[config.mk]
export PLATFORM = asap7
export DESIGN_NAME = pll_phase_step_ctrl
export DESIGN_NICKNAME = d
export VERILOG_FILES = /design/src/rtl/pll_ctrl_pkg.sv /design/src/rtl/pll_phase_pos_cnt.sv /design/src/rtl/pll_phase_step_ctrl.sv
export SDC_FILE = /design/constraint.sdc
export NUM_CORES = 1
export LEC_CHECK = 0
export BUFFER_PORTS_ARGS = -buffer_cell BUFx4_ASAP7_75t_R
export CAP_MARGIN = 20
export CORE_MARGIN = 1
export CORE_UTILIZATION = 30
export CORNER = WC
export DETAILED_ROUTE_END_ITERATION = 6
export GPL_TIMING_DRIVEN = 0
export PLACE_DENSITY = 0.53
export RECOVER_POWER = 100
export SLEW_MARGIN = 40
export SYNTH_ARGS = -nofsm -noshare
export SYNTH_HDL_FRONTEND = slang
export SYNTH_HIERARCHICAL = 1
export SYNTH_MINIMUM_KEEP_SIZE = 0
export SYNTH_SLANG_ARGS = --single-unit
[constraint.sdc]
# times in ps, capacitances in fF
create_clock -name CLK -period 1430 [get_ports CLK]
set_input_delay 143 -clock CLK [delete_from_list [all_inputs] [get_ports CLK]]
set_output_delay 143 -clock CLK [all_outputs]
set_load 2 [all_outputs]
[src/rtl/pll_ctrl_pkg.sv]
// Shared types and sizing helpers for the PLL phase-step controller.
// Imported by the controller top and the per-output position counter.
package pll_ctrl_pkg;

  typedef enum logic [2:0] {
    S_IDLE,
    S_SETUP,
    S_PULSE,
    S_GAP,
    S_LOCKW,
    S_FIN
  } state_t;

  function automatic int pw(input int steps);
    return (steps > 1) ? $clog2(steps) : 1;
  endfunction

  function automatic int cyc_w(input int p, input int g, input int l);
    int m;
    m = p;
    if (g > m) m = g;
    if (l > m) m = l;
    return (m > 1) ? $clog2(m) : 1;
  endfunction

endpackage

[src/rtl/pll_phase_pos_cnt.sv]
// Single-channel phase position counter, modulo PHASE_STEPS, up/down.
// Explicit end-point compares keep non-power-of-two moduli correct.
module pll_phase_pos_cnt
  import pll_ctrl_pkg::*;
#(
  parameter int PHASE_STEPS = 8,
  parameter int PW          = pw(PHASE_STEPS)
) (
  input  logic          clk,
  input  logic          arst,
  input  logic          en,
  input  logic          dir,
  output logic [PW-1:0] pos
);

  localparam logic [PW-1:0] POS_MAX = PW'(PHASE_STEPS - 1);

  logic [PW-1:0] pos_q;
  logic [PW-1:0] pos_d;

  always_comb begin
    pos_d = pos_q;
    if (en) begin
      if (dir) begin
        pos_d = (pos_q == POS_MAX) ? '0 : pos_q + PW'(1);
      end else begin
        pos_d = (pos_q == '0) ? POS_MAX : pos_q - PW'(1);
      end
    end
  end

  always_ff @(posedge clk or posedge arst) begin
    if (arst) begin
      pos_q <= '0;
    end else begin
      pos_q <= pos_d;
    end
  end

  assign pos = pos_q;

endmodule

[src/rtl/pll_phase_step_ctrl.sv]
// Sequencer for the CCC PLL dynamic phase-rotate pins: spaced ROTATE
// pulses per request, per-output position tracking, then lock wait.
module pll_phase_step_ctrl
  import pll_ctrl_pkg::*;
#(
  parameter int NUM_OUT     = 4,
  parameter int CNT_W       = 8,
  parameter int PHASE_STEPS = 8,
  parameter int PULSE_CYC   = 2,
  parameter int GAP_CYC     = 4,
  parameter int LOCK_TO     = 1024,
  localparam int PW         = pw(PHASE_STEPS)
) (
  input  logic                  CLK,
  input  logic                  ARST,
  input  logic                  REQ_VALID,
  output logic                  REQ_READY,
  input  logic [NUM_OUT-1:0]    REQ_SEL,
  input  logic                  REQ_DIR,
  input  logic [CNT_W-1:0]      REQ_STEPS,
  input  logic                  PLL_LOCK,
  output logic [NUM_OUT-1:0]    PHASE_OUT_SEL,
  output logic                  PHASE_DIRECTION,
  output logic                  PHASE_ROTATE,
  output logic                  BUSY,
  output logic                  DONE,
  output logic                  ERR,
  input  logic                  ERR_CLR,
  output logic [NUM_OUT*PW-1:0] PHASE_POS
);

  localparam int CW = cyc_w(PULSE_CYC, GAP_CYC, LOCK_TO);

  localparam logic [CW-1:0] P_LAST = CW'(PULSE_CYC - 1);
  localparam logic [CW-1:0] G_LAST = CW'(GAP_CYC - 1);
  localparam logic [CW-1:0] L_LAST = CW'(LOCK_TO - 1);

  state_t               state_q, state_d;
  logic [NUM_OUT-1:0]   sel_q, sel_d;
  logic                 dir_q, dir_d;
  logic [CNT_W-1:0]     rem_q, rem_d;
  logic [CW-1:0]        cnt_q, cnt_d;
  logic                 abort_q, abort_d;
  logic                 err_q, err_d;
  logic                 err_set;
  logic                 pos_step;
  logic                 drive_pins;

  always_comb begin
    state_d  = state_q;
    sel_d    = sel_q;
    dir_d    = dir_q;
    rem_d    = rem_q;
    cnt_d    = cnt_q;
    abort_d  = abort_q;
    err_set  = 1'b0;
    pos_step = 1'b0;
    unique case (state_q)
      S_IDLE: begin
        if (REQ_VALID) begin
          sel_d   = REQ_SEL;
          dir_d   = REQ_DIR;
          rem_d   = REQ_STEPS;
          cnt_d   = '0;
          abort_d = 1'b0;
          if (REQ_STEPS == '0 || REQ_SEL == '0) begin
            state_d = S_FIN;
          end else begin
            state_d = S_SETUP;
          end
        end
      end
      S_SETUP: begin
        cnt_d = '0;
        if (!PLL_LOCK) begin
          err_set = 1'b1;
          state_d = S_FIN;
        end else begin
          state_d = S_PULSE;
        end
      end
      S_PULSE: begin
        // A lock loss here is remembered; the pulse still runs full width.
        if (!PLL_LOCK) begin
          err_set = 1'b1;
          abort_d = 1'b1;
        end
        if (cnt_q == P_LAST) begin
          cnt_d    = '0;
          pos_step = 1'b1;
          if (rem_q != '0) begin
            rem_d = rem_q - CNT_W'(1);
          end
          if (abort_q || !PLL_LOCK) begin
            state_d = S_FIN;
          end else begin
            state_d = S_GAP;
          end
        end else begin
          cnt_d = cnt_q + CW'(1);
        end
      end
      S_GAP: begin
        if (!PLL_LOCK) begin
          err_set = 1'b1;
          state_d = S_FIN;
        end else if (cnt_q == G_LAST) begin
          cnt_d   = '0;
          state_d = (rem_q != '0) ? S_PULSE : S_LOCKW;
        end else begin
          cnt_d = cnt_q + CW'(1);
        end
      end
      S_LOCKW: begin
        if (PLL_LOCK) begin
          state_d = S_FIN;
        end else if (cnt_q == L_LAST) begin
          err_set = 1'b1;
          state_d = S_FIN;
        end else begin
          cnt_d = cnt_q + CW'(1);
        end
      end
      S_FIN: begin
        state_d = S_IDLE;
      end
      default: begin
        state_d = S_IDLE;
      end
    endcase
    if (err_set) begin
      err_d = 1'b1;
    end else if (ERR_CLR) begin
      err_d = 1'b0;
    end else begin
      err_d = err_q;
    end
  end

  always_ff @(posedge CLK or posedge ARST) begin
    if (ARST) begin
      state_q <= S_IDLE;
      sel_q   <= '0;
      dir_q   <= 1'b0;
      rem_q   <= '0;
      cnt_q   <= '0;
      abort_q <= 1'b0;
      err_q   <= 1'b0;
    end else begin
      state_q <= state_d;
      sel_q   <= sel_d;
      dir_q   <= dir_d;
      rem_q   <= rem_d;
      cnt_q   <= cnt_d;
      abort_q <= abort_d;
      err_q   <= err_d;
    end
  end

  assign drive_pins = (state_q == S_SETUP) || (state_q == S_PULSE) ||
                      (state_q == S_GAP)   || (state_q == S_LOCKW);

  assign REQ_READY       = (state_q == S_IDLE);
  assign BUSY            = (state_q != S_IDLE);
  assign DONE            = (state_q == S_FIN);
  assign PHASE_ROTATE    = (state_q == S_PULSE);
  assign PHASE_OUT_SEL   = drive_pins ? sel_q : '0;
  assign PHASE_DIRECTION = drive_pins ? dir_q : 1'b0;
  assign ERR             = err_q;

  for (genvar i = 0; i < NUM_OUT; i++) begin : g_pos
    pll_phase_pos_cnt #(
      .PHASE_STEPS(PHASE_STEPS),
      .PW         (PW)
    ) u_pos (
      .clk (CLK),
      .arst(ARST),
      .en  (pos_step & sel_q[i]),
      .dir (dir_q),
      .pos (PHASE_POS[i*PW +: PW])
    );
  end

endmodule

# == Yosys cells after proc, flatten, opt, wreduce, memory -nomap -nowiden ==
# Index checks and enable logic that the tools add are counted.
# totals
ff_bits,40
in_bits,18
output_inout_bits,22
# classes
add_sub_neg,10
eq_ne,21
n_mux,47
bitwise,4
reduce_logical,24
# op_table
op,n
$mux 3,22
$mux 10,6
$pmux 10 s5,1
$mux 8,3
$eq 3x3->1 const B,6
$pmux 8 s2,1
$logic_not 3->1,5
$pmux 3 s5,1
$add 3x1->3 const B,4
$sub 3x1->3 const B,4
$add 10x1->10 const B,1
$eq 10x1->1 const B,1
$eq 10x10->1 const B,1
$eq 10x2->1 const B,1
$mux 1,10
$ne 2x2->1 const B,5
$logic_not 8->1,1
$reduce_and 4->1,2
$reduce_bool 8->1,1
$sub 8x1->8 const B,1
$eq 3x2->1 const B,2
$ne 3x3->1 const B,2
$logic_or 1x1->1,5
$reduce_and 5->1,1
other kinds (13),19

# == Longest topological paths before layout ==
# Gate-level depths: netlist of run 1.
# logic_depth
ltp_word,5
mapped_depth,9
depth_no_buf,7

# == Cells and area by module ==
# Netlist of run 1, hierarchy kept.
# by_module_without_submodules
module,instances,cells_per_inst,area_each_um2
pll_phase_step_ctrl,1,226,29.787
pll_phase_pos_cnt,4,17,2.537

# == Worst setup path before layout of run 1 ==
# OpenSTA, ideal clock, no wires.
# synth_timing
kind,register to register
startpoint,reg state_q[1]
endpoint,reg g_pos[0].u_pos.pos_q[2]
setup_time_ps,38.8
arrival_time_ps,439.4
path_slack_ps,951.8
path_stages_with_launch,9
cell_sequence,DFFASRHQNx1 > BUFx2 > OR2x2 > BUFx3 > INVx1 > NAND2x1 > NOR2x1 > OA21x2 > XNOR2x1
# synth_between
elab_chain_len,3
# synth_lines
element,line,rtl
from (decl),pll_phase_step_ctrl.sv:38,"state_t state_q, state_d;"
from (signal assigned),pll_phase_step_ctrl.sv:150,state_q <= state_d;
$eq 3x2->1,-,
net PHASE_ROTATE,pll_phase_step_ctrl.sv:24,"output logic PHASE_ROTATE,"
$mux 1,pll_phase_step_ctrl.sv:58,unique case (state_q)
$and 1x1->1,pll_phase_step_ctrl.sv:178,".en (pos_step & sel_q[i]),"
to (signal assigned),pll_phase_pos_cnt.sv:36,pos_q <= pos_d;
to (decl),pll_phase_pos_cnt.sv:18,logic [PW-1:0] pos_q;
# The timed path passes the listed nets, and every way through them passes these cells.
# A chain may end at the register's enable or synchronous reset.

# == Final worst setup path of run 1 ==
# layout_timing
startpoint,reg state_q[1]
endpoint,out PHASE_ROTATE
# layout_between
elab_chain_len,1
# layout_lines
element,line,rtl
$eq 3x2->1,pll_phase_step_ctrl.sv:166,assign PHASE_ROTATE = (state_q == S_PULSE);
to (decl),pll_phase_step_ctrl.sv:24,
# Every way passes these cells.

==> results of run 1 <==
==> state kept, by name, summed over array words and instances, names as in the netlist <==
| signal | cells |
|---|---|
| g_pos.u_pos/pos | 12 |
| state_q | 3 |
| dir_q | 1 |
| cnt_q | 10 |
| ERR | 1 |
| sel_q | 4 |
| abort_q | 1 |
| rem_q | 8 |
==> per-stage QoR <==
stage	hold WS, ps	power, mW	cell area [um^2]	worst slack, ps	util, %
floorplan	78.8	0.124	41.5	952	-
global placement	83.7	0.148	47.8	910	36.6
detailed placement	83.2	0.150	48.3	905	37.1
CTS	72.1	0.166	49.2	813	37.7
global route	69.7	0.172	48.9	784	37.5
finish	74.1	0.164	48.9	808	37.5
==> critical path, cell delays in order, from the launching register on <==
cell and delay, ps:
DFFASRHQNx1 103, BUFx2 60, OR2x2 43, BUFx2 47
INVx1 72, BUFx4 69
==> power groups by stage <==
stage / combinational [mW] / sequential (mW) / clock, mW
5_1_grt: 0.101 / 0.0529 / 0.0180
6_report: 0.0956 / 0.0518 / 0.0167
4_1_cts: 0.0973 / 0.0519 / 0.0172
3_5_place_dp: 0.0970 / 0.0526 / 0
3_3_place_gp: 0.0953 / 0.0525 / 0
2_1_floorplan: 0.0728 / 0.0512 / 0
==> cell type report <==
cell class                      instances  area share, %
Multi-Input combinational cell        190           43.1
Sequential cell                        40           31.0
Timing Repair Buffer                   42           8.71
Tap cell                               84           5.01
Inverter                               44           4.53
Tie cell                               40           3.58
Buffer                                 15           2.24
Clock buffer                            6           1.46
Clock inverter                          2          0.328
==> cell families after synthesis <==
family	after synthesis	synth area share, %
and+or+nand+nor	95	22.2
other	5	0.548
AOI/OAI and AO/OA	77	22.9
DFF	40	38.0
buffers and inverters	59	8.69
xor gates and xnor gates	18	7.67
==> worst max-delay path by stage <==
stage                             to  slack (ps)  depth (start not counted)
2_1_floorplan  g_pos[0].u_pos/pos[2]         952                          8
3_3_place_gp   g_pos[3].u_pos/pos[2]         910                          8
3_5_place_dp   g_pos[3].u_pos/pos[2]         905                          8
4_1_cts                 PHASE_ROTATE         813                          5
5_1_grt                 PHASE_ROTATE         784                          5
6_report                PHASE_ROTATE         808                          5
==> cell usage after synthesis, types with 8 or more instances <==
master / instances / area, um^2
AO221x2: 9 / 1.44
AO21x1: 10 / 0.875
NOR2x1: 20 / 1.75
OA21x2: 27 / 2.76
AND3x1: 14 / 1.22
NAND2x1: 16 / 1.40
XNOR2x1: 8 / 1.40
OA211x2: 12 / 1.40
AND2x2: 12 / 1.05
BUFx2: 12 / 0.875
INVx1: 36 / 1.57
DFFASRHQNx1: 40 / 15.2
==> metal layers <==
layer | track usage (%) | vias up | routed length, um
M1 | - | 1103 | -
M4 | 1.72 | 16 | 61
M5 | 1.69 | 2 | 22
M6 | 0 | 0 | 0
M2 | 13.2 | 1562 | 340
M3 | 9.89 | 116 | 359
M7 | 0 | - | 0
==> results.json, run 1 <==
{
  "status": "completed",
  "drv_slew": 0,
  "worstMarginPinSlew_ps": 134,
  "vias_per_cell": 6.05,
  "yosysWarnings": 36,
  "hp-class": "input pin to flip-flop",
  "ios": 40,
  "final_cells": 463,
  "areaGrowthSynthToFinish_pct": 22.4,
  "worst_setup_path_start_kind": "flip-flop",
  "r2r-end": "g_pos[1].u_pos/pos[2]",
  "drt-total-wl_um": 784,
  "vias": 2799,
  "ys_async_sr_fraction_pct": 100,
  "die_y_um": 13.5,
  "post_cts_resize_count": 0,
  "synthCells": 294,
  "p_clk_share_pct": 10.2,
  "postCtsHoldBufs": 0,
  "clk_latency_ps": 84,
  "numClockSinks": 40,
  "holdPathStages": 2,
  "syn_area_per_cell_um2": 0.136,
  "combPwrFrac_pct": 58.3,
  "nets": 396,
  "maxSlewHeadroom_pct": 58.0,
  "ys_ff_latch": 40,
  "grt_setup_unrepaired": "false",
  "overflow": 0,
  "multi_input_area_um2": 21.1,
  "hold_viol_final": 0,
  "cts_buffers": 5,
  "tns_ps": 0,
  "regToRegStartpoint": "state_q[1]",
  "drtAntennaViolNets": 0,
  "fp.coreArea_um2": 130,
  "fill_cells": 669,
  "setup_violations": 0,
  "dp_hpwl_um": 601,
  "crit_start": "state_q[1]",
  "drt-initial-drc-count": 90,
  "crit_path_end_kind": "primary output",
  "final_cell_mix": "BUFx4, DFFASRHQNx1, TIEHIx1, INVx1, OA21x2",
  "path_class": "flip-flop to primary output",
  "clkTransAtPathRegs_ps": 35,
  "power_frac_seq_pct": 31.6,
  "drc": 0,
  "drv_cap": 0,
  "yosysUniqueCellTypes": 35,
  "holdPathEnd": "ERR",
  "arrival_ps": 479,
  "fin_crit_ps": 622,
  "seq_area_frac_synth_pct": 38.0,
  "fmax_mhz": 1610,
  "intPower_mw": 0.0963,
  "synthFlopType": "DFFASRHQNx1",
  "critical_path_required_ps": 1287,
  "grt_start_max_net_pins": 14,
  "start_util_pct": 30.6,
  "dieWidth_um": 13.5,
  "port_buffers": 38,
  "reg2reg_depth": 8,
  "p_leak_nw": 501,
  "fp-row-count": 42,
  "regArea_um2": 15.2,
  "crit_fanout": 10,
  "post-cts-setup-buffers": 0,
  "clock_skew_ps": 6.47,
  "final_common_cell": "BUFx4",
  "routedWlPerCell_um": 1.69,
  "h-tree-depth": 2,
  "cts-root-buf": "BUFx4",
  "p_per_area_nw_per_um2": 3360,
  "grt_pass1_vias": 2542,
  "clock_path_buffers": 2,
  "finalWeightedCongestion": 0.540,
  "die-area_um2": 183,
  "sw_frac_of_total_pct": 41.0,
  "fin_crit_sh_pct": 43.5,
  "r2r_setup_slack_ps": 901,
  "drt_first_pass_iters": 4,
  "cts_tree": "built",
  "p_sw_mw": 0.0672,
  "drive_gt1_share_pct": 39.6,
  "place_inst": 455,
  "grt_pass1_wl_um": 1250,
  "diodes": 0,
  "min_from": "ERR_CLR",
  "syn-cell-area_um2": 39.9,
  "vdd_drop_max_uv": 909,
  "grt_use_total_pct": 5.38
}
No activity file was read; power rests on OpenSTA's default activity.
==> inputs of run 2 (changes only) <==
- ABC_AREA: unset -> 1
- PLACE_DENSITY: 0.53 -> 0.52
- clock period: 1430 -> 585 ps (I/O delays scaled with it)
==> results.json, run 2 <==
{
  "seq_area_frac_synth_pct": 32.5,
  "die-area_um2": 210,
  "grt_setup_unrepaired": "false",
  "worst_setup_path_start_kind": "flip-flop",
  "finalWeightedCongestion": 0.560,
  "final_cell_mix": "NAND2x1, INVx1, NOR2x1, BUFx4",
  "yosysWarnings": 36,
  "status": "completed",
  "setup_violations": 0,
  "final_cells": 544,
  "grt_pass1_vias": 3090,
  "hold_slack_ps": 9.54,
  "fin_ws_ps": 75.0,
  "numClockSinks": 40,
  "vias_per_cell": 5.78,
  "syn-cell-area_um2": 46.7,
  "yosysMostFrequentCell": "NAND2x1",
  "ys_async_sr_fraction_pct": 100,
  "routedWlPerCell_um": 1.64,
  "start_util_pct": 31.0,
  "p_total_mw": 0.403,
  "post-place-ws_ps": 89.8,
  "vias": 3144,
  "post_cts_resize_count": 0,
  "clock_path_buffers": 2,
  "clock_skew_ps": 5.85,
  "crit_slowest_cell": "DFFASRHQNx1",
  "route.m3.wl_um": 444,
  "crit_fanout": 10,
  "largest_reg_flops": 12,
  "slowest_delay_ps": 140,
  "p_per_area_nw_per_um2": 7270,
  "r2r-end": "g_pos[3].u_pos/pos[1]",
  "crit_chain": "AND3x1, BUFx6f, BUFx2, AND5x1, INVx1, AOI21x1, NAND2x1, XOR2x1",
  "cts-root-buf": "BUFx4",
  "synth_top_area_share_pct": 32.5,
  "design_area_um2": 55.4,
  "h-tree-depth": 2,
  "fmax_mhz": 1960,
  "fp-row-count": 45,
  "yosysTopAreaCell": "DFFASRHQNx1",
  "cts_tree": "built",
  "r2r_setup_slack_ps": 75,
  "fp.coreArea_um2": 151,
  "vdd_drop_max_uv": 1610,
  "tns_ps": 0,
  "path_class": "flip-flop to flip-flop",
  "final_common_cell": "NAND2x1",
  "maxSlewHeadroom_pct": 42.2,
  "diodes": 0,
  "hp-class": "input pin to flip-flop",
  "port_buffers": 38,
  "min_from": "PLL_LOCK",
  "reg2reg_depth": 8,
  "critical_path_required_ps": 637,
  "grt_use_total_pct": 5.45,
  "wl_m4_um": 44,
  "fin_util_pct": 36.7,
  "drt_first_pass_iters": 2,
  "clkTransAtPathRegs_ps": 37,
  "yosysUniqueCellTypes": 32,
  "drt-initial-drc-count": 44,
  "ys_ff_latch": 40,
  "drt-total-wl_um": 891,
  "holdPathEnd": "ERR",
  "drc": 0,
  "synthCells": 370,
  "drive_gt1_share_pct": 25.6,
  "fin_crit_ps": 510,
  "worstMarginPinSlew_ps": 185,
  "drtAntennaViolNets": 0,
  "fin_crit_sh_pct": 87.2,
  "grt_start_max_net_pins": 18,
  "place_area_um2": 55.0,
  "synthTopCellsByCount": "NAND2x1, INVx1, NOR2x1, DFFASRHQNx1, OAI21x1",
  "nets": 471,
  "place_inst": 534,
  "drv_cap": 0,
  "dieWidth_um": 14.5,
  "syn_area_per_cell_um2": 0.126,
  "wl_m2_um": 365,
  "arrival_ps": 562,
  "ios": 40,
  "crit_path_end_kind": "flip-flop",
  "cts_buffers": 5,
  "clk_latency_ps": 83,
  "synthTopCellsByArea": "DFFASRHQNx1, NAND2x1, OAI21x1",
  "hold_viol_final": 0,
  "regToRegStartpoint": "state_q[2]",
  "dp_hpwl_um": 702,
  "p_leak_nw": 578,
  "holdPathStages": 2,
  "grt_pass1_wl_um": 1470,
  "synthFlopType": "DFFASRHQNx1",
  "drv_slew": 0,
  "areaGrowthSynthToFinish_pct": 18.6,
  "overflow": 0,
  "die_y_um": 14.5
}
[run 2: cell types whose count changed after synthesis, sizes merged, moves of 8 or more]
cell / before / now
AOI21: 5 / 22
OA211: 12 / 0
AND3: 18 / 10
NAND2: 16 / 66
OAI21: 2 / 35
NOR2: 20 / 52
AO221: 10 / 0
XNOR2: 14 / 4
INV: 44 / 67
XOR2: 4 / 15
OA21: 27 / 7
[run 2: critical path: cells and delay by family (launching register included)]
| family | cells | cell delay (ps) |
|---|---|---|
| AO/OA/AOI/OAI | 1 | 35 |
| XOR/XNOR | 1 | 21 |
| buffers and inverters | 3 | 117 |
| flip-flops | 1 | 140 |
| AND/OR/NAND/NOR | 3 | 165 |
[run 2: worst max path at each step]
stage	start	end	slack, ps	cells past startpoint
2_1_floorplan	state_q[1]	g_pos[3].u_pos/pos[1]	117	9
3_3_place_gp	state_q[1]	g_pos[3].u_pos/pos[1]	91	9
3_5_place_dp	state_q[1]	g_pos[3].u_pos/pos[1]	90	9
4_1_cts	state_q[1]	PHASE_DIRECTION	79	6
5_1_grt	state_q[1]	PHASE_DIRECTION	55	6
6_report	state_q[2]	g_pos[3].u_pos/pos[1]	75	8
[run 2: kinds of logic (layout without fill, tap and decap cells)]
group                     after synthesis  after routing  synth area share, %
buffers and inverters                  75            124                 8.93
xor gates and xnor gates               19             19                 6.65
AOI/OAI and AO/OA                      77             77                 18.5
DFF                                    40             40                 32.5
and+or+nand+nor                       154            154                 33.0
other                                   5             40                0.468
[run 2: layout make-up]
cell class / count / area [um^2]
inverter: 67 / 3.40
tap: 90 / 2.62
timing repair buffer: 41 / 4.10
clock buffer: 7 / 0.787
fill: 783 / 95.5
sequential: 40 / 15.2
multi-input combinational: 250 / 26.8
tie: 40 / 1.75
buffer: 8 / 0.700
clock inverter: 1 / 0.0729
[run 2: timing repair]
action | 4_1_cts | 5_1_grt
setup endpoints to repair | 0 | 0
hold endpoints to repair | 13 | 0
hold buffers | 2 | 0
setup buffers | 0 | 0
[run 2: report_power, final]
| group | switching (mW) | internal, mW | total, mW |
|---|---|---|---|
| combinational | 0.142 | 0.102 | 0.245 |
| clock | 0.0212 | 0.0195 | 0.0407 |
| sequential | 0.0292 | 0.0876 | 0.117 |
| total | 0.193 | 0.210 | 0.403 |
[run 2: routing by layer]
layer | track usage (%) | vias up | share of wire [%]
M5 | 2.04 | 0 | 4.0
M3 | 11.1 | 95 | 50
M7 | 0 | - | 0
M2 | 12.1 | 1767 | 41
M6 | 0 | 0 | 0
M1 | - | 1254 | -
M4 | 1.30 | 28 | 4.9
==> inputs of run 3 (changes only) <==
- CTS_BUF_LIST: unset -> BUFx8_ASAP7_75t_R
==> results.json, run 3 (same netlist as run 2, synthesis figures left out) <==
{
  "crit_slowest_cell": "DFFASRHQNx1",
  "vias": 3152,
  "fp-row-count": 45,
  "h-tree-depth": 2,
  "ios": 40,
  "grt_start_max_net_pins": 18,
  "cts_buffers": 5,
  "tns_ps": 0,
  "path_class": "flip-flop to primary output",
  "clk_latency_ps": 69,
  "drt_first_pass_iters": 2,
  "postCtsHoldBufs": 0,
  "grt_setup_unrepaired": "false",
  "cpMostUsedCell": "NAND2x1",
  "final_cell_mix": "NAND2x1, INVx1, NOR2x1, DFFASRHQNx1, TIEHIx1",
  "worstMarginPinSlew_ps": 187,
  "clock_path_buffers": 2,
  "final_common_cell": "NAND2x1",
  "r2r_setup_slack_ps": 79,
  "cts_tree": "built",
  "holdPathStages": 2,
  "port_buffers": 38,
  "maxSlewHeadroom_pct": 41.6,
  "drc": 0,
  "grt_pass1_wl_um": 1470,
  "start_util_pct": 31.0,
  "drv_slew": 0,
  "drive_gt1_share_pct": 24.8,
  "p_leak_nw": 580,
  "min_from": "ERR_CLR",
  "hold_viol_final": 0,
  "status": "completed",
  "routedWlPerCell_um": 1.63,
  "dp_hpwl_um": 702,
  "post_cts_resize_count": 0,
  "fin_crit_sh_pct": 88.5,
  "design_area_um2": 55.4,
  "r2r-end": "g_pos[3].u_pos/pos[1]",
  "reg2reg_depth": 8,
  "vdd_drop_max_uv": 1760,
  "die_y_um": 14.5,
  "drt-initial-drc-count": 49,
  "clkTransAtPathRegs_ps": 24,
  "arrival_ps": 459,
  "nets": 469,
  "crit_path_end_kind": "primary output",
  "fp.coreArea_um2": 151,
  "diodes": 0,
  "grt_pass1_vias": 3091,
  "largest_reg_flops": 12,
  "p_per_area_nw_per_um2": 7360,
  "dieWidth_um": 14.5,
  "fin_crit_ps": 518,
  "clock_skew_ps": 3.62,
  "cts-root-buf": "BUFx8",
  "drtAntennaViolNets": 0,
  "regToRegStartpoint": "state_q[2]",
  "vias_per_cell": 5.82,
  "post-cts-setup-buffers": 0,
  "fmax_mhz": 1930,
  "critical_path_required_ps": 527,
  "grt_use_total_pct": 5.45,
  "finalWeightedCongestion": 0.560,
  "hp-class": "input pin to flip-flop",
  "die-area_um2": 210,
  "numClockSinks": 40,
  "drv_cap": 0,
  "slowest_delay_ps": 114,
  "holdPathEnd": "ERR",
  "crit_fanout": 8,
  "crit_chain": "NAND2x1, INVx1, NAND2x1, NAND2x1, AND2x2, BUFx4",
  "areaGrowthSynthToFinish_pct": 18.5,
  "drt-total-wl_um": 886,
  "setup_violations": 0,
  "worst_setup_path_start_kind": "flip-flop",
  "overflow": 0,
  "place_area_um2": 55.0
}
run 3: how the worst max path moves through the flow:
stage	from	end	slack [ps]	cells past startpoint
after CTS	state_q[1]	g_pos[3].u_pos/pos[1]	90	9
after global routing	state_q[1]	PHASE_OUT_SEL[3]	45	6
after global placement	state_q[1]	g_pos[3].u_pos/pos[1]	91	9
final	state_q[1]	PHASE_DIRECTION	67	6
after floorplan	state_q[1]	g_pos[3].u_pos/pos[1]	117	9
after detailed placement	state_q[1]	g_pos[3].u_pos/pos[1]	90	9
run 3: layer usage:
layer | GRT usage (%) | vias to the layer above | routed length, um
M1 | - | 1250 | -
M2 | 12.2 | 1763 | 367
M3 | 11.0 | 111 | 439
M4 | 1.28 | 28 | 43
M5 | 1.98 | 0 | 36
M6 | 0 | 0 | 0
M7 | 0 | - | 0
run 3: critical path, delay by kind of cell (launching register included):
kind,cells,cell delay [ps]
flip-flops,1,114
AND/OR/NAND/NOR,4,196
buffers and inverters,2,78
run 3: metrics by stage:
step                      utilization, %  total power [mW]  std cells  hold slack, ps  setup slack (ps)
after floorplan                        -             0.314        405            41.2               117
after global placement              36.3             0.368        533            81.1              90.6
after detailed placement            36.5             0.371        534            82.3              89.8
after CTS                           37.2             0.418        542            4.38              89.7
after global routing                36.7             0.428        542            4.32              45.1
final                               36.7             0.407        542            6.61              67.4
run 3: power breakdown:
part	switching, mW	total (mW)	internal [mW]
clock network	0.0221	0.0461	0.0239
registers	0.0292	0.117	0.0880
logic	0.141	0.244	0.102
run 3: area by class of cell:
class | count | area (um^2)
Clock inverter | 3 | 0.175
Sequential cell | 40 | 15.2
Tap cell | 90 | 2.62
Clock buffer | 5 | 0.875
Buffer | 8 | 0.700
Multi-Input combinational cell | 250 | 26.7
Tie cell | 40 | 1.75
Timing Repair Buffer | 39 | 3.95
Inverter | 67 | 3.40
Fill cell | 788 | 95.5
